`config.mk`:
```
export PLATFORM = ihp-sg13g2
export DESIGN_NAME = adc_spi_emulator
export DESIGN_NICKNAME = d
export VERILOG_FILES = /design/src/rtl/adc_spi_emulator.sv
export SDC_FILE = /design/constraint.sdc
export NUM_CORES = 1
export LEC_CHECK = 0
export BUFFER_PORTS_ARGS = -buffer_cell sg13g2_buf_2
export CORE_ASPECT_RATIO = 1.1
export CORE_UTILIZATION = 45
export DETAILED_ROUTE_END_ITERATION = 8
export GPL_TIMING_DRIVEN = 0
export PLACE_DENSITY = 0.74
export SLEW_MARGIN = 25
export SYNTH_ARGS = -nofsm -noshare
export SYNTH_HDL_FRONTEND = slang
export SYNTH_SLANG_ARGS = --single-unit
```
`constraint.sdc`:
```
create_clock -name i_clk -period 1.65 [get_ports i_clk]
set_input_delay 0.0825 -clock i_clk [delete_from_list [all_inputs] [get_ports i_clk]]
set_output_delay 0.0825 -clock i_clk [all_outputs]
set_load 0.01 [all_outputs]
```
`src/rtl/adc_spi_emulator.sv`:
```
// rtl/adc_spi_emulator.sv - multi-channel SAR ADC serial port emulator with per-channel ramp sources
//
// Optional feature macro: SPI_CMD_EN
//   When defined, an i_din input is added and a per-frame command selects the next channel.
//   When undefined, channels are scanned round-robin.
//
// Ports:
//   i_clk        system clock (at least 4x the SCLK rate)
//   i_nrst       asynchronous active-low reset
//   i_ncs        chip select from master, asynchronous to i_clk
//   i_sclk       serial clock from master, asynchronous to i_clk
//   i_din        (SPI_CMD_EN only) command data from master, asynchronous to i_clk
//   o_dout       serial result data
//   o_dout_oe    pad output enable, 1 = driving
//   o_ch_cur     channel sampled in the current/next frame
//   o_frame_done one-cycle pulse on a valid frame end
//   o_frame_err  one-cycle pulse on an aborted frame end
module adc_spi_emulator #(
    parameter int DATA_W    = 12,
    parameter int NUM_CH    = 4,
    parameter int FRAME_LEN = 16,
    parameter int MIN_EDGES = 10,
    parameter int RAMP_STEP = 1,
    localparam int CH_W     = (NUM_CH > 1) ? $clog2(NUM_CH) : 1
) (
    input  logic            i_clk,
    input  logic            i_nrst,
    input  logic            i_ncs,
    input  logic            i_sclk,
`ifdef SPI_CMD_EN
    input  logic            i_din,
`endif
    output logic            o_dout,
    output logic            o_dout_oe,
    output logic [CH_W-1:0] o_ch_cur,
    output logic            o_frame_done,
    output logic            o_frame_err
);

    // Result bits plus trailing zeros; the leading zero is presented directly at frame start.
    localparam int WORD_W = FRAME_LEN - 2;
    localparam int CNT_W  = $clog2(FRAME_LEN + 1);
    localparam logic [CNT_W-1:0] L_LAST_CNT = CNT_W'(FRAME_LEN - 1);
    localparam logic [CNT_W-1:0] L_MIN_CNT  = CNT_W'(MIN_EDGES);
    localparam logic [CH_W-1:0]  L_LAST_CH  = CH_W'(NUM_CH - 1);

    typedef enum logic [1:0] {
        S_IDLE,
        S_SHIFT,
        S_DONE_WAIT
    } state_t;

    logic [1:0]        r_ncs_sync;
    logic [1:0]        r_sclk_sync;
    logic              r_ncs_prev;
    logic              r_sclk_prev;

    state_t            r_state;
    logic [CNT_W-1:0]  r_bit_cnt;
    logic [WORD_W-1:0] r_word;
    logic              r_dout;
    logic              r_dout_oe;
    logic [CH_W-1:0]   r_ch_cur;
    logic              r_frame_done;
    logic              r_frame_err;
    logic [DATA_W-1:0] r_ramp [NUM_CH];

    state_t            w_state_nxt;
    logic [CNT_W-1:0]  w_bit_cnt_nxt;
    logic [WORD_W-1:0] w_word_nxt;
    logic              w_dout_nxt;
    logic              w_dout_oe_nxt;
    logic [CH_W-1:0]   w_ch_nxt;
    logic              w_done_nxt;
    logic              w_err_nxt;
    logic              w_advance;

    logic              w_ncs_fall;
    logic              w_ncs_rise;
    logic              w_sclk_fall;
    logic [DATA_W-1:0] w_ramp_cur;
    logic [DATA_W-1:0] w_step;
    logic [WORD_W-1:0] w_word_load;
    logic [CH_W-1:0]   w_ch_auto;

    // Synchronisers idle high so a held-low nCS at reset release is seen as a fall.
    always_ff @(posedge i_clk or negedge i_nrst) begin
        if (!i_nrst) begin
            r_ncs_sync  <= 2'b11;
            r_sclk_sync <= 2'b11;
            r_ncs_prev  <= 1'b1;
            r_sclk_prev <= 1'b1;
        end else begin
            r_ncs_sync  <= {r_ncs_sync[0], i_ncs};
            r_sclk_sync <= {r_sclk_sync[0], i_sclk};
            r_ncs_prev  <= r_ncs_sync[1];
            r_sclk_prev <= r_sclk_sync[1];
        end
    end

    assign w_ncs_fall  = r_ncs_prev & ~r_ncs_sync[1];
    assign w_ncs_rise  = ~r_ncs_prev & r_ncs_sync[1];
    assign w_sclk_fall = r_sclk_prev & ~r_sclk_sync[1];

    assign w_ramp_cur  = r_ramp[r_ch_cur];
    assign w_step      = DATA_W'(RAMP_STEP * (32'(r_ch_cur) + 1));
    assign w_word_load = WORD_W'(w_ramp_cur) << (WORD_W - DATA_W);
    assign w_ch_auto   = (r_ch_cur == L_LAST_CH) ? '0 : r_ch_cur + CH_W'(1);

`ifdef SPI_CMD_EN
    logic [1:0]      r_din_sync;
    logic [2:0]      r_rise_cnt;
    logic            r_cmd_flag;
    logic [CH_W-1:0] r_cmd_ch;
    logic            w_sclk_rise;
    logic            w_cmd_ok;

    assign w_sclk_rise = ~r_sclk_prev & r_sclk_sync[1];
    assign w_cmd_ok    = r_cmd_flag && (32'(r_cmd_ch) < NUM_CH);

    // Rise 1 carries the manual flag, rises 2..1+CH_W the channel MSB first.
    always_ff @(posedge i_clk or negedge i_nrst) begin
        if (!i_nrst) begin
            r_din_sync <= 2'b00;
            r_rise_cnt <= '0;
            r_cmd_flag <= 1'b0;
            r_cmd_ch   <= '0;
        end else begin
            r_din_sync <= {r_din_sync[0], i_din};
            if (r_state == S_IDLE) begin
                if (w_ncs_fall) begin
                    r_rise_cnt <= '0;
                    r_cmd_flag <= 1'b0;
                    r_cmd_ch   <= '0;
                end
            end else if (w_sclk_rise && !w_ncs_rise) begin
                if (r_rise_cnt != 3'd7) begin
                    r_rise_cnt <= r_rise_cnt + 3'd1;
                end
                if (r_rise_cnt == 3'd0) begin
                    r_cmd_flag <= r_din_sync[1];
                end else if (32'(r_rise_cnt) <= CH_W) begin
                    r_cmd_ch <= CH_W'({r_cmd_ch, r_din_sync[1]});
                end
            end
        end
    end
`endif

    always_comb begin
        w_state_nxt   = r_state;
        w_bit_cnt_nxt = r_bit_cnt;
        w_word_nxt    = r_word;
        w_dout_nxt    = r_dout;
        w_dout_oe_nxt = r_dout_oe;
        w_ch_nxt      = r_ch_cur;
        w_done_nxt    = 1'b0;
        w_err_nxt     = 1'b0;
        w_advance     = 1'b0;

        case (r_state)
            S_IDLE: begin
                if (w_ncs_fall) begin
                    w_word_nxt    = w_word_load;
                    w_bit_cnt_nxt = '0;
                    w_dout_nxt    = 1'b0;
                    w_dout_oe_nxt = 1'b1;
                    w_state_nxt   = S_SHIFT;
                end
            end
            S_SHIFT, S_DONE_WAIT: begin
                // nCS rise takes priority over a coincident SCLK fall.
                if (w_ncs_rise) begin
                    w_dout_oe_nxt = 1'b0;
                    w_dout_nxt    = 1'b0;
                    w_state_nxt   = S_IDLE;
                    if (r_bit_cnt >= L_MIN_CNT) begin
                        w_done_nxt = 1'b1;
                        w_advance  = 1'b1;
`ifdef SPI_CMD_EN
                        w_ch_nxt   = w_cmd_ok ? r_cmd_ch : w_ch_auto;
`else
                        w_ch_nxt   = w_ch_auto;
`endif
                    end else begin
                        w_err_nxt = 1'b1;
                    end
                end else if (w_sclk_fall && r_state == S_SHIFT) begin
                    w_bit_cnt_nxt = r_bit_cnt + CNT_W'(1);
                    if (r_bit_cnt == L_LAST_CNT) begin
                        w_dout_oe_nxt = 1'b0;
                        w_dout_nxt    = 1'b0;
                        w_state_nxt   = S_DONE_WAIT;
                    end else begin
                        w_dout_nxt = r_word[WORD_W-1];
                        w_word_nxt = r_word << 1;
                    end
                end
            end
            default: begin
                w_state_nxt   = S_IDLE;
                w_dout_oe_nxt = 1'b0;
                w_dout_nxt    = 1'b0;
            end
        endcase
    end

    always_ff @(posedge i_clk or negedge i_nrst) begin
        if (!i_nrst) begin
            r_state      <= S_IDLE;
            r_bit_cnt    <= '0;
            r_word       <= '0;
            r_dout       <= 1'b0;
            r_dout_oe    <= 1'b0;
            r_ch_cur     <= '0;
            r_frame_done <= 1'b0;
            r_frame_err  <= 1'b0;
        end else begin
            r_state      <= w_state_nxt;
            r_bit_cnt    <= w_bit_cnt_nxt;
            r_word       <= w_word_nxt;
            r_dout       <= w_dout_nxt;
            r_dout_oe    <= w_dout_oe_nxt;
            r_ch_cur     <= w_ch_nxt;
            r_frame_done <= w_done_nxt;
            r_frame_err  <= w_err_nxt;
        end
    end

    always_ff @(posedge i_clk or negedge i_nrst) begin
        if (!i_nrst) begin
            for (int c = 0; c < NUM_CH; c++) begin
                r_ramp[c] <= '0;
            end
        end else if (w_advance) begin
            r_ramp[r_ch_cur] <= w_ramp_cur + w_step;
        end
    end

    assign o_dout       = r_dout;
    assign o_dout_oe    = r_dout_oe;
    assign o_ch_cur     = r_ch_cur;
    assign o_frame_done = r_frame_done;
    assign o_frame_err  = r_frame_err;

endmodule

```
== Yosys cells after proc, flatten, opt, wreduce, memory -nomap -nowiden ==
Cells that the tools add are included.
Word-level totals
  register bits: 81
  bits of input ports: 4
  output and inout port bits: 6
  word-level logic and storage cells: 87
Cells by class
  $add $sub $neg: 4
  order comparisons: 3
  equal/unequal tests: 10
  multiplexer cells: 37
  bitwise operators: 7
  reduce and logical (&&, ||, !) cells: 10
Operator list (number)
  14-bit two-way mux: 4
  48-bit bitwise mux: 1
  12-bit two-way mux: 3
  14-bit one-hot mux with 2 select lines: 1
  12-bit binary-select mux with 2-bit select: 1
  12-bit demux with 2-bit select: 1
  5-bit two-way mux: 3
  1-bit two-way mux: 14
  12-bit by 3-bit adder with 12-bit output: 1
  2-bit two-way mux: 5
  5-bit one-hot mux with 2 select lines: 1
  2-bit inequality test (second input constant): 4
  3-bit inequality test (second input constant): 2
  3-bit AND reduction: 2
  5-bit by 1-bit adder with 5-bit output (second input constant): 1
  5-bit by 4-bit == test with 1-bit output (second input constant): 1
  5-bit by 4-bit greater-or-equal comparator with 1-bit output (second input constant): 1
  5-bit AND reduction: 1
  2-bit == test (second input constant): 2
  1-bit one-hot mux with 2 select lines: 2
  2-bit one-hot mux with 2 select lines: 1
  4-bit AND reduction: 1
  2-bit by 1-bit adder with 3-bit output (second input constant): 1
  1-bit AND: 3
  11 further kinds: 14

== Longest topological paths before layout ==
Gate-level depths: netlist of run 1.
  depth in word-level cells: 6
  mapped depth: 8
  gate-level depth less buffers: 6

== Worst setup path before layout of run 1 ==
Ideal clock, no wire load.
  path kind: register -> register
  start: register r_ch_cur[1] (netlist: o_ch_cur[1])
  end: register r_ramp[11] (netlist name)
  library setup time: 122 ps
  arrival: 1228 ps
  required time: 1528 ps
  path slack: 300 ps
  cell stages (with the launch flop): 8
  cells stage by stage: dfrbpq_1 -> buf_16 -> mux4_1 -> and2_1 -> and3_1 -> nand4_1 -> xnor2_1 -> mux2_1
On the way
  word-level cells in the longest chain between the ends: 6
  elaborated cells on any way between the ends: 12
  classes of those cells: add/sub: 2; order compare: 2; mux: 6; bitwise: 1; reduce/logical: 1
RTL lines
  start: declaration: line 63  | logic [CH_W-1:0] r_ch_cur;
  start signal: assignment: line 224  | r_ch_cur <= w_ch_nxt;
  2-bit NOT with 3-bit output (implied by the code): line 105, 236
  12-bit binary-select mux with 2-bit select, or another cell as far along: line 105  | assign w_ramp_cur = r_ramp[r_ch_cur];
  12-bit two-way mux (implied by the code) / 1-bit logical AND (equally long branches): line 105, 236
  12-bit two-way mux (on tied branches): line 105, 236
  12-bit by 3-bit adder with 12-bit output / 12-bit demux with 2-bit select (equally long branches): line 236  | r_ramp[r_ch_cur] <= w_ramp_cur + w_step;
  48-bit bitwise mux (*): line 236
  end signal: indexed assignment: line 236
  end: declaration: line 66  | logic [DATA_W-1:0] r_ramp [NUM_CH];
Mark *: on every way between the ends. The rest lies on a longest branch, timed or not. The select of a mux whose other input is x is not followed.
A chain may end at the register's enable or synchronous reset.

== Worst setup path in the final report of run 1 ==
  start: register r_ch_cur[0] (netlist: o_ch_cur[0])
  end: register r_ramp[35] (netlist name)
The elaborated chain is that of the path after synthesis.

==> results of run 1 <==
-- power breakdown --
group | internal [mW] | switching, mW | total [mW]
combinational | 0.0637 | 0.0951 | 0.159
sequential | 2.61 | 0.0295 | 2.64
clock | 0.734 | 0.471 | 1.21
-- kinds of logic (layout without fill, tap and decap cells) --
logic type / count (synthesis) / count (layout)
muxes: 55 / 55
AOI/OAI and AO/OA: 34 / 34
DFF: 78 / 78
and+or+nand+nor: 82 / 82
buffers and inverters: 24 / 88
xor gates and xnor gates: 18 / 18
-- per-layer routing --
metal / routed length (um) / up-vias / part of all wire
Metal2: 5500 / 1091 / 0.56
Metal4: 159 / 0 / 0.016
Metal3: 4220 / 24 / 0.43
Metal5: 0 / - / 0
Metal1: - / 1225 / -
-- flip-flops by register name, summed over array words and instances (netlist names) --
| name | flops |
|---|---|
| r_ncs_prev | 1 |
| o_frame_done | 1 |
| o_dout | 1 |
| r_ramp | 48 |
| r_word | 12 |
| r_ncs_sync | 2 |
| o_dout_oe | 1 |
| r_state | 1 |
| o_ch_cur | 2 |
| r_bit_cnt | 5 |
| r_sclk_prev | 1 |
| r_sclk_sync | 2 |
| o_frame_err | 1 |
-- cells in the final DEF (no fill, tap or decap) --
cell type and count:
o21ai_1 16, a21o_1 2, nand3b_1 2, buf_1 34, buf_8 18, xor2_1 4
nor3_2 1, and2_2 1, and3_1 3, nor3_1 3, a22oi_1 2, nor2b_1 16
a21oi_1 14, or2_1 2, mux4_1 12, nand2_1 25, nand3_1 8, dfrbpq_2 3
dfrbpq_1 75, nor2_1 10, and2_1 3, buf_2 14, buf_4 11, inv_1 8
dlygate4sd3_1 2, buf_16 1, nor4_1 2, nand2b_1 2, nor2b_2 1, mux2_1 43
nand4_1 3, xnor2_1 14
-- final cells by class --
class / instances / area [um2]
Buffer: 18 / 225
Clock buffer: 17 / 392
Clock inverter: 2 / 10.9
Fill cell: 777 / 6930
Inverter: 6 / 32.7
Multi-Input combinational cell: 189 / 2540
Sequential cell: 78 / 3830
Timing Repair Buffer: 45 / 419
-- per-stage QoR --
step / setup slack, ns / instances
final: 0.0950 / 355
after global routing: -0.0000924 / 355
after CTS: 0.00138 / 355
after detailed placement: -0.326 / 327
after global placement: 0.142 / 300
after floorplan: 0.300 / 291
-- worst reg2reg max path: stages (launching register included) --
cell,delay (ns)
dfrbpq_1,0.20
buf_8,0.08
buf_4,0.12
buf_4,0.12
buf_4,0.14
mux4_1,0.19
and3_1,0.15
nand4_1,0.12
xnor2_1,0.18
mux2_1,0.14
-- Yosys cell counts --
master    count
buf_2         2
buf_1         9
nor2b_2       1
nand3b_1      2
nor2_1       10
and3_1        3
xnor2_1      14
nor4_1        2
buf_8         1
or2_1         2
mux4_1       12
nor2b_1      16
xor2_1        4
dfrbpq_1     78
nor3_2        1
nand2b_1      2
a21oi_1      14
nor3_1        3
mux2_1       43
o21ai_1      16
nand2_1      25
nand4_1       3
nand3_1       8
inv_1         6
and2_1        4
buf_4         5
a22oi_1       2
a21o_1        2
buf_16        1
-- how the worst min path moves through the flow --
stage                               end  slack [ns]                     start
2_1_floorplan   r_ncs_sync[0]$_DFF_PN1_        0.13                     i_ncs
3_3_place_gp   r_sclk_sync[1]$_DFF_PN1_        0.18  r_sclk_sync[0]$_DFF_PN1_
3_5_place_dp   r_sclk_sync[1]$_DFF_PN1_        0.18  r_sclk_sync[0]$_DFF_PN1_
4_1_cts        r_sclk_sync[1]$_DFF_PN1_        0.19  r_sclk_sync[0]$_DFF_PN1_
5_1_grt        r_sclk_sync[1]$_DFF_PN1_        0.20  r_sclk_sync[0]$_DFF_PN1_
6_report       r_sclk_sync[1]$_DFF_PN1_        0.19  r_sclk_sync[0]$_DFF_PN1_
-- repair_timing --
item                                    4_1_cts  5_1_grt
resized for setup                             8        9
setup buffers                                 7        0
hold buffers                                  2        0
hold endpoints to repair                      2        0
pin swaps                                     2        2
endpoints found under the setup margin       33       35
==> summary.txt, run 1 <==
Status
  • Outcome: complete, but fails checks
  • Failing checks: max-fanout violations

Routing
  • Average wire per standard cell: 27.8 um
  • Iter 0 DRT Violations: 145
  • Via density: 6.59
  • Pre-antenna DRT Iters: 5
  • DRC: 0
  • Total number of vias: 2340
  • Total wire length: 9880 um
  • Antenna Violating Nets Remaining: 0

Floorplan
  • Die height: 162 um
  • Die width: 151 um
  • Die area: 24400 um2
  • Std-Cell Rows: 33
  • N_taps: 0
  • Core area: 14400 um2
  • Io pins: 10
  • Initial core utilization: 0.460

Clock tree
  • Clock Path Buffers: 2
  • CTS tree: done
  • Clock Sinks: 78
  • Clk Latency, worst-skew pair: 0.34 ns
  • Root Buffer Master: buf_4
  • Num CTS Buffers: 17
  • Register clock-pin slew on the reported worst setup and hold paths: 0.03 ns
  • H-tree Lvls: 4

Power and ir drop
  • P_leak: 479 nW
  • VDD IR max: 0.00882 V
  • Power, Total: 4.00 mW
  • Power density over the cells: 537 nW/um2

Synthesis
  • Netlist cell types: 29
  • Seq/Total Area, Yosys: 0.578
  • Xor/xnor share of the synthesized area: 0.0395
  • Ranking of synthesized cells by area: dfrbpq_1, mux2_1, mux4_1, xnor2_1, nand2_1
  • Syn Inst Count: 291
  • Post-synthesis simple-gate area fraction: 0.109
  • Post-synth net total: 295
  • Compound-cell area share of the yosys netlist: 0.0483
  • Synthesized area per cell: 22.7 um2
  • Mux share of post-synthesis cell area: 0.187
  • Area leader, netlist: dfrbpq_1
  • Synthesized flop and latch total: 78
  • Yosys top cell area share: 0.578
  • Largest family of logic cells by synthesized area: multiplexers
  • Mapped Area: 6620 um2
  • Ys Warns: 1

Global route
  • Number of global-route vias before repair: 2546
  • Grt total ovfl: 0
  • First-pass GRT wire length: 16200 um
  • Busiest grt layer: Metal2
  • GRT Metal3 Usage: 0.0910
  • Metal2 Use GR: 0.151
  • Total track usage: 0.0591
  • Initial antenna violation count: 0
  • Metal4 GRT Util: 0
  • Largest net degree at the start of global routing: 17

Placed design
  • Post-DP Area: 6890 um2
  • Buffers on Ports: 9
  • GP Congestion: 0.443
  • HPWL after DPL: 6970 um

STA
  • Worst Tran Pin Value: 0.236 ns
  • Max-slew headroom: 0.906
  • Worst Skew: 0.00427 ns
  • TNS Setup: 0 ns
  • Fmax: 0.643 GHz
  • Tcrit/Tclk final: 0.942
  • Final hold slack: 0.192 ns
  • Fin. max-slew vios: 0
  • Final hold violations: 0
  • RSZ-0062 raised after global routing: yes
  • Max-fanout violation count: 1
  • Crit path time final: 1.55 ns
  • Final setup violation count: 0

Setup path
  • Most frequent cell on the critical path: buf_4
  • Arrival time at the worst endpoint: 1.77 ns
  • CP Class: reg -> reg
  • Critical path capture point type: flop
  • Setup crit start kind: flop
  • Worst path slowest cell: dfrbpq_1
  • Crit. Startpoint: o_ch_cur[0]$_DFFE_PN0P_
  • Critical Path RT: 1.87 ns
  • Total stage count of the critical path: 9
  • Critical path endpoint: r_ramp[35]$_DFFE_PN0P_
  • Minimum setup slack among reg-to-reg paths: 0.1 ns
  • R2r endpoint: r_ramp[35]$_DFFE_PN0P_
  • WP buf/inv: 4
  • FF-to-FF path depth: 9
  • Worst path top cell family by delay: buffers and inverters
  • CP Cell Sequence: buf_8 -> buf_4 -> buf_4 -> buf_4 -> mux4_1 -> and3_1 -> nand4_1 -> xnor2_1 -> mux2_1
  • RR Startpoint: o_ch_cur[0]$_DFFE_PN0P_
  • Crit-path max cell delay: 0.20 ns
  • Peak fanout along the critical path: 8

Worst hold path
  • Hold depth: 0
  • Hold WC Path Type: reg -> reg

Finish
  • Final instance area: 7440 um2
  • # diodes: 0
  • Final layout net count: 359
  • Syn-to-layout area delta: 12.5%
  • Share of layout cells above drive strength 1: 0.141
  • Final core occ: 0.518

Flow run
  • Max Cap Violations: 0
Note: power is estimated with default switching activity, not from simulation.
==> run 2: changes to the inputs <==
==> constraint.sdc (replaced) <==
create_clock -name i_clk -period 2 [get_ports i_clk]
set_input_delay 0.1 -clock i_clk [delete_from_list [all_inputs] [get_ports i_clk]]
set_output_delay 0.1 -clock i_clk [all_outputs]
set_load 0.01 [all_outputs]
==> summary.txt, run 2 (synthesis results as in run 1) <==
Clock tree
  • Clock Path Buffers: 2 (unchanged)
  • H-tree Lvls: 4 (unchanged)
  • Root Buffer Master: buf_4 (unchanged)
  • Clk Latency, worst-skew pair: 0.34 ns (about the same)
  • CTS tree: done (unchanged)
  • Clock Sinks: 78 (unchanged)
  • Num CTS Buffers: 17 (unchanged)
  • Register clock-pin slew on the reported worst setup and hold paths: 0.03 ns (about the same)

STA
  • Final setup violation count: 0 (unchanged)
  • Final worst slack: 0.137 ns (was 0.0950 ns)
  • Tcrit/Tclk final: 0.932 (was 0.942)
  • Fin. max-slew vios: 0 (unchanged)
  • Final hold violations: 0 (unchanged)
  • Worst Tran Pin Value: 0.286 ns (was 0.236 ns)
  • Max-fanout violation count: 1 (unchanged)
  • Worst Skew: 0.00500 ns (was 0.00427 ns)
  • TNS Setup: 0 ns (unchanged)
  • Max-slew headroom: 0.886 (was 0.906)
  • Crit path time final: 1.86 ns (was 1.55 ns)
  • RSZ-0062 raised after global routing: no (was yes)
  • Fmax: 0.537 GHz (was 0.643 GHz)

Floorplan
  • Die area: 24400 um2 (unchanged)
  • Core area: 14400 um2 (unchanged)
  • Die width: 151 um (unchanged)
  • Die height: 162 um (unchanged)
  • Std-Cell Rows: 33 (unchanged)
  • Initial core utilization: 0.460 (unchanged)
  • Io pins: 10 (unchanged)
  • N_taps: 0 (unchanged)

Finish
  • Area of the multi-input gates: 2540 um2 (about the same)
  • Most common cell after layout, fill and taps aside: dfrbpq_1 (unchanged)
  • Largest register by flop count: r_ramp (unchanged)
  • # diodes: 0 (unchanged)
  • Final instance area: 7360 um2 (was 7440 um2)
  • Most frequent cells in the layout: dfrbpq_1, mux2_1, buf_1 (unchanged)
  • Final layout net count: 354 (was 359)
  • Top Registers: r_ramp (48), r_word (12), r_bit_cnt (5) (unchanged)
  • Syn-to-layout area delta: 11.3% (was 12.5%)
  • Share of layout cells above drive strength 1: 0.114 (was 0.141)
  • Fill count: 778 (was 777)
  • Final core occ: 0.512 (was 0.518)
  • Max FFs per register: 48 (unchanged)
  • Register area: 3820 um2 (was 3830 um2)

Placed design
  • Post-DP Area: 6890 um2 (unchanged)
  • GP Congestion: 0.443 (unchanged)
  • HPWL after DPL: 6970 um (unchanged)
  • Buffers on Ports: 9 (unchanged)
  • Pre-CTS setup slack: 0.0243 ns (was -0.326 ns)

Global route
  • First-pass GRT wire length: 15900 um (was 16200 um)
  • Largest net degree at the start of global routing: 17 (unchanged)
  • Initial antenna violation count: 0 (unchanged)
  • Number of global-route vias before repair: 2511 (was 2546)
  • Grt total ovfl: 0 (unchanged)
  • Total track usage: 0.0582 (was 0.0591)

Status
  • Failing checks: max-fanout violations (unchanged)
  • Outcome: complete, but fails checks (unchanged)

Power and ir drop
  • VDD IR max: 0.00727 V (was 0.00882 V)
  • P_leak: 483 nW (was 479 nW)
  • Power, Total: 3.30 mW (was 4.00 mW)
  • Power density over the cells: 448 nW/um2 (was 537 nW/um2)

Routing
  • Routed wl Metal3: 4260 um (was 4220 um)
  • Antenna Violating Nets Remaining: 0 (unchanged)
  • Average wire per standard cell: 27.9 um (was 27.8 um)
  • Iter 0 DRT Violations: 129 (was 145)
  • DRC: 0 (unchanged)
  • Pre-antenna DRT Iters: 4 (was 5)
  • Total wire length: 9760 um (was 9880 um)
  • Wire length on Metal2: 5380 um (was 5500 um)
  • Metal4 WL post-DR: 125 um (was 159 um)
  • Via density: 6.68 (was 6.59)
  • DR top layer: Metal4 (unchanged)
  • Total number of vias: 2337 (was 2340)

Worst hold path
  • Hold WC Path Type: reg -> reg (unchanged)

Setup path
  • CP Class: reg -> reg (unchanged)
  • Peak fanout along the critical path: 8 (unchanged)
  • Setup crit start kind: flop (unchanged)
  • Critical path capture point type: flop (unchanged)
  • Arrival time at the worst endpoint: 2.08 ns (was 1.77 ns)
  • Critical Path RT: 2.22 ns (was 1.87 ns)

Flow run
  • Max Cap Violations: 0 (unchanged)
## run 2: cell types whose count changed in the layout (fill, tap and decap cells not counted)
cell / change
dfrbpq_1: +3
and2_2: -1
buf_4: -5
dfrbpq_2: -3
buf_2: -1
and2_1: +1
buf_1: +1
## run 2: worst paths after layout
check	slack [ns]	from	depth (start not counted)	end
hold / removal	0.19	r_sclk_sync[0]$_DFF_PN1_	0	r_sclk_sync[1]$_DFF_PN1_
hold reg to reg	0.19	r_sclk_sync[0]$_DFF_PN1_	0	r_sclk_sync[1]$_DFF_PN1_
min in group asynchronous	0.27	i_nrst	3	r_word[7]$_DFFE_PN0P_
setup reg to reg	0.14	o_ch_cur[0]$_DFFE_PN0P_	9	r_ramp[35]$_DFFE_PN0P_
setup / recovery	0.14	o_ch_cur[0]$_DFFE_PN0P_	9	r_ramp[35]$_DFFE_PN0P_
max in group asynchronous	1.37	i_nrst	4	o_frame_err$_DFF_PN0_
## run 2: critical path: stages (launching register included)
cell and delay, ns:
dfrbpq_1 0.20, buf_8 0.08, buf_1 0.23, buf_4 0.18, buf_2 0.18, mux4_1 0.25
and3_1 0.16, nand4_1 0.14, xnor2_1 0.18, mux2_1 0.15
## run 2: routing by layer
metal   vias up  global-route usage
Metal1     1213                   -
Metal2     1093               0.148
Metal3       31              0.0902
Metal4        0                   0
Metal5        -                   0
## run 2: report_power, final
part / switching (mW) / total [mW] / internal, mW
combinational: 0.0788 / 0.130 / 0.0513
sequential: 0.0247 / 2.17 / 2.15
clock: 0.390 / 0.996 / 0.606
## run 2: cell type report
type | instances | share of cell area
plain buffers | 18 | 0.0306
clock buffers | 17 | 0.0532
clock inverters | 2 | 0.00148
inverters | 6 | 0.00444
multi-input cells | 189 | 0.345
flip-flops and latches | 78 | 0.519
repair buffers | 40 | 0.0468
## run 2: stage by stage
step	cells	hold slack, ns
6_report	350	0.192
5_1_grt	350	0.195
4_1_cts	348	0.192
3_5_place_dp	327	0.184
3_3_place_gp	300	0.185
2_1_floorplan	291	0.151
## run 2: timing repair
action	in CTS	in global routing
hold endpoints to repair	2	0
gates resized for setup	1	1
setup buffers	0	2
setup endpoints to repair	9	20
hold buffers	2	0
pin swaps	0	1
==> run 3: changes to the inputs <==
--- a/config.mk
+++ b/config.mk
@@ -10,7 +10,9 @@
 export CORE_UTILIZATION = 45
 export DETAILED_ROUTE_END_ITERATION = 8
 export GPL_TIMING_DRIVEN = 0
+export MAX_ROUTING_LAYER = Metal4
 export PLACE_DENSITY = 0.74
+export SETUP_SLACK_MARGIN = 0.4
 export SLEW_MARGIN = 25
 export SYNTH_ARGS = -nofsm -noshare
 export SYNTH_HDL_FRONTEND = slang
==> summary.txt, run 3 (synthesis results as in run 1) <==
STA
  • Max-fanout violation count: 1 (unchanged)
  • Final worst slack: 0.483 ns (was 0.137 ns)
  • Tcrit/Tclk final: 0.759 (was 0.932)
  • Crit path time final: 1.52 ns (was 1.86 ns)
  • Fin. max-slew vios: 0 (unchanged)
  • RSZ-0062 raised after global routing: no (unchanged)
  • Worst Skew: 0.00429 ns (was 0.00500 ns)
  • Worst Tran Pin Value: 0.237 ns (was 0.286 ns)
  • Fmax: 0.659 GHz (was 0.537 GHz)
  • TNS Setup: 0 ns (unchanged)
  • Max-slew headroom: 0.905 (was 0.886)
  • Final hold violations: 0 (unchanged)
  • Final setup violation count: 0 (unchanged)

Global route
  • Number of global-route vias before repair: 2561 (was 2511)
  • Largest net degree at the start of global routing: 17 (unchanged)
  • Initial antenna violation count: 0 (unchanged)
  • Grt total ovfl: 0 (unchanged)
  • Total track usage: 0.0817 (was 0.0582)
  • First-pass GRT wire length: 16300 um (was 15900 um)

Finish
  • Share of layout cells above drive strength 1: 0.138 (was 0.114)
  • Final layout net count: 373 (was 354)
  • Fill count: 769 (was 778)
  • # diodes: 0 (unchanged)
  • Max FFs per register: 48 (unchanged)
  • Most common cell after layout, fill and taps aside: dfrbpq_1 (unchanged)
  • Most frequent cells in the layout: dfrbpq_1, buf_1, mux2_1 (was dfrbpq_1, mux2_1, buf_1)
  • Largest register by flop count: r_ramp (unchanged)
  • Top Registers: r_ramp (48), r_word (12), r_bit_cnt (5) (unchanged)
  • Syn-to-layout area delta: 14.3% (was 11.3%)

Routing
  • Metal4 WL post-DR: 371 um (was 125 um)
  • DRC: 0 (unchanged)
  • Antenna Violating Nets Remaining: 0 (unchanged)
  • Pre-antenna DRT Iters: 5 (was 4)
  • Routed wl Metal3: 4310 um (was 4260 um)
  • Total wire length: 10200 um (was 9760 um)
  • Total number of vias: 2458 (was 2337)
  • Wire length on Metal2: 5520 um (was 5380 um)
  • Via density: 6.66 (was 6.68)
  • Average wire per standard cell: 27.6 um (was 27.9 um)
  • Iter 0 DRT Violations: 141 (was 129)

Setup path
  • Peak fanout along the critical path: 8 (unchanged)
  • Crit-path max cell delay: 0.22 ns (was 0.25 ns)
  • CP Cell Sequence: nor2b_2 -> nor2_1 -> buf_4 -> buf_2 -> nor3_2 -> buf_8 -> nand2_1 -> buf_4 -> buf_2 -> mux2_1 (was buf_8 -> buf_1 -> buf_4 -> buf_2 -> mux4_1 -> and3_1 -> nand4_1 -> xnor2_1 -> mux2_1)
  • CP Class: reg -> reg (unchanged)
  • Arrival time at the worst endpoint: 1.73 ns (was 2.08 ns)
  • Minimum setup slack among reg-to-reg paths: 0.48 ns (was 0.14 ns)
  • Critical path capture point type: flop (unchanged)
  • Worst path slowest cell: dfrbpq_2 (was mux4_1)
  • Setup crit start kind: flop (unchanged)
  • Critical Path RT: 2.22 ns (about the same)

Floorplan
  • Initial core utilization: 0.460 (unchanged)
  • Die area: 24400 um2 (unchanged)
  • N_taps: 0 (unchanged)
  • Std-Cell Rows: 33 (unchanged)
  • Die width: 151 um (unchanged)
  • Die height: 162 um (unchanged)
  • Core area: 14400 um2 (unchanged)
  • Io pins: 10 (unchanged)

Worst hold path
  • Hold WC Path Type: reg -> reg (unchanged)

Power and ir drop
  • Combinational share of power: 0.041 (was 0.039)
  • P_leak: 473 nW (was 483 nW)
  • Sequential share of power: 0.658 (was 0.659)
  • Power density over the cells: 437 nW/um2 (was 448 nW/um2)
  • Pint: 2.81 mW (about the same)
  • VDD IR max: 0.00724 V (was 0.00727 V)
  • Net Sw Frac: 0.150 (about the same)
  • Clk pwr share: 0.301 (was 0.302)
  • Sw power: 495 uW (was 494 uW)

Flow run
  • Max Cap Violations: 0 (unchanged)

Placed design
  • GP Congestion: 0.542 (was 0.443)
  • HPWL after DPL: 6970 um (unchanged)
  • Pre-CTS setup slack: 0.0243 ns (unchanged)
  • Buffers on Ports: 9 (unchanged)

Clock tree
  • Register clock-pin slew on the reported worst setup and hold paths: 0.03 ns (about the same)
  • Clock Path Buffers: 2 (unchanged)
  • H-tree Lvls: 4 (unchanged)
  • Clk Latency, worst-skew pair: 0.34 ns (about the same)
  • CTS tree: done (unchanged)
  • Clock Sinks: 78 (unchanged)
  • Root Buffer Master: buf_4 (unchanged)
  • Num CTS Buffers: 17 (unchanged)

Status
  • Outcome: complete, but fails checks (unchanged)
  • Failing checks: max-fanout violations (unchanged)
-- run 3: per-stage QoR --
step	hold slack [ns]	total power [mW]	instances	area, um2	util
2_1_floorplan	0.151	2.26	291	6620	-
3_3_place_gp	0.185	2.31	300	6700	0.466
3_5_place_dp	0.184	2.32	327	6890	0.480
4_1_cts	0.192	3.32	356	7430	0.517
5_1_grt	0.195	3.40	369	7560	0.526
6_report	0.191	3.30	369	7560	0.526
-- run 3: worst max-delay path, delay by kind of cell (launching register included) --
| family | cells | cell delay (ns) |
|---|---|---|
| multiplexers | 1 | 0.16 |
| AND/OR/NAND/NOR | 4 | 0.43 |
| buffers and inverters | 5 | 0.58 |
| flip-flops | 1 | 0.22 |
-- run 3: routing by layer --
| layer | up-vias | part of all wire | track usage |
|---|---|---|---|
| Metal1 | 1246 | - | - |
| Metal3 | 54 | 0.42 | 0.0919 |
| Metal5 | - | 0 | - |
| Metal4 | 0 | 0.036 | 0.00184 |
| Metal2 | 1158 | 0.54 | 0.149 |
-- run 3: repair_timing --
item,CTS,global route
hold endpoints to repair,2,0
pin swaps,2,4
resized for setup,11,8
setup buffers,8,13
setup endpoints to repair,37,35
hold buffers,2,0
-- run 3: final cells by class --
class                           count  area (um2)  area share
Sequential cell                    78        3830       0.506
Timing Repair Buffer               59         530      0.0701
Buffer                             18         225      0.0298
Clock buffer                       17         392      0.0518
Multi-Input combinational cell    189        2540       0.336
Clock inverter                      2        10.9     0.00144
Inverter                            6        32.7     0.00432
-- run 3: path summary, 6_finish.rpt --
path	startpoint	to	cells past startpoint
worst max-delay path	o_dout_oe$_DFFE_PN0P_	r_ramp[16]$_DFFE_PN0P_	10
worst min-delay path	r_sclk_sync[0]$_DFF_PN1_	r_sclk_sync[1]$_DFF_PN1_	0
worst max register to register	o_dout_oe$_DFFE_PN0P_	r_ramp[16]$_DFFE_PN0P_	10
worst min register to register	r_sclk_sync[0]$_DFF_PN1_	r_sclk_sync[1]$_DFF_PN1_	0
max in group asynchronous	i_nrst	r_ramp[41]$_DFFE_PN0P_	4
min in group asynchronous	i_nrst	r_word[7]$_DFFE_PN0P_	3
-- run 3: power groups by stage --
stage,Clock [mW],Sequential (mW),Combinational [mW]
after global placement,0,2.20,0.113
after CTS,1.01,2.17,0.133
after detailed placement,0,2.20,0.128
after global routing,1.07,2.18,0.148
final,0.995,2.18,0.134
after floorplan,0,2.19,0.0713
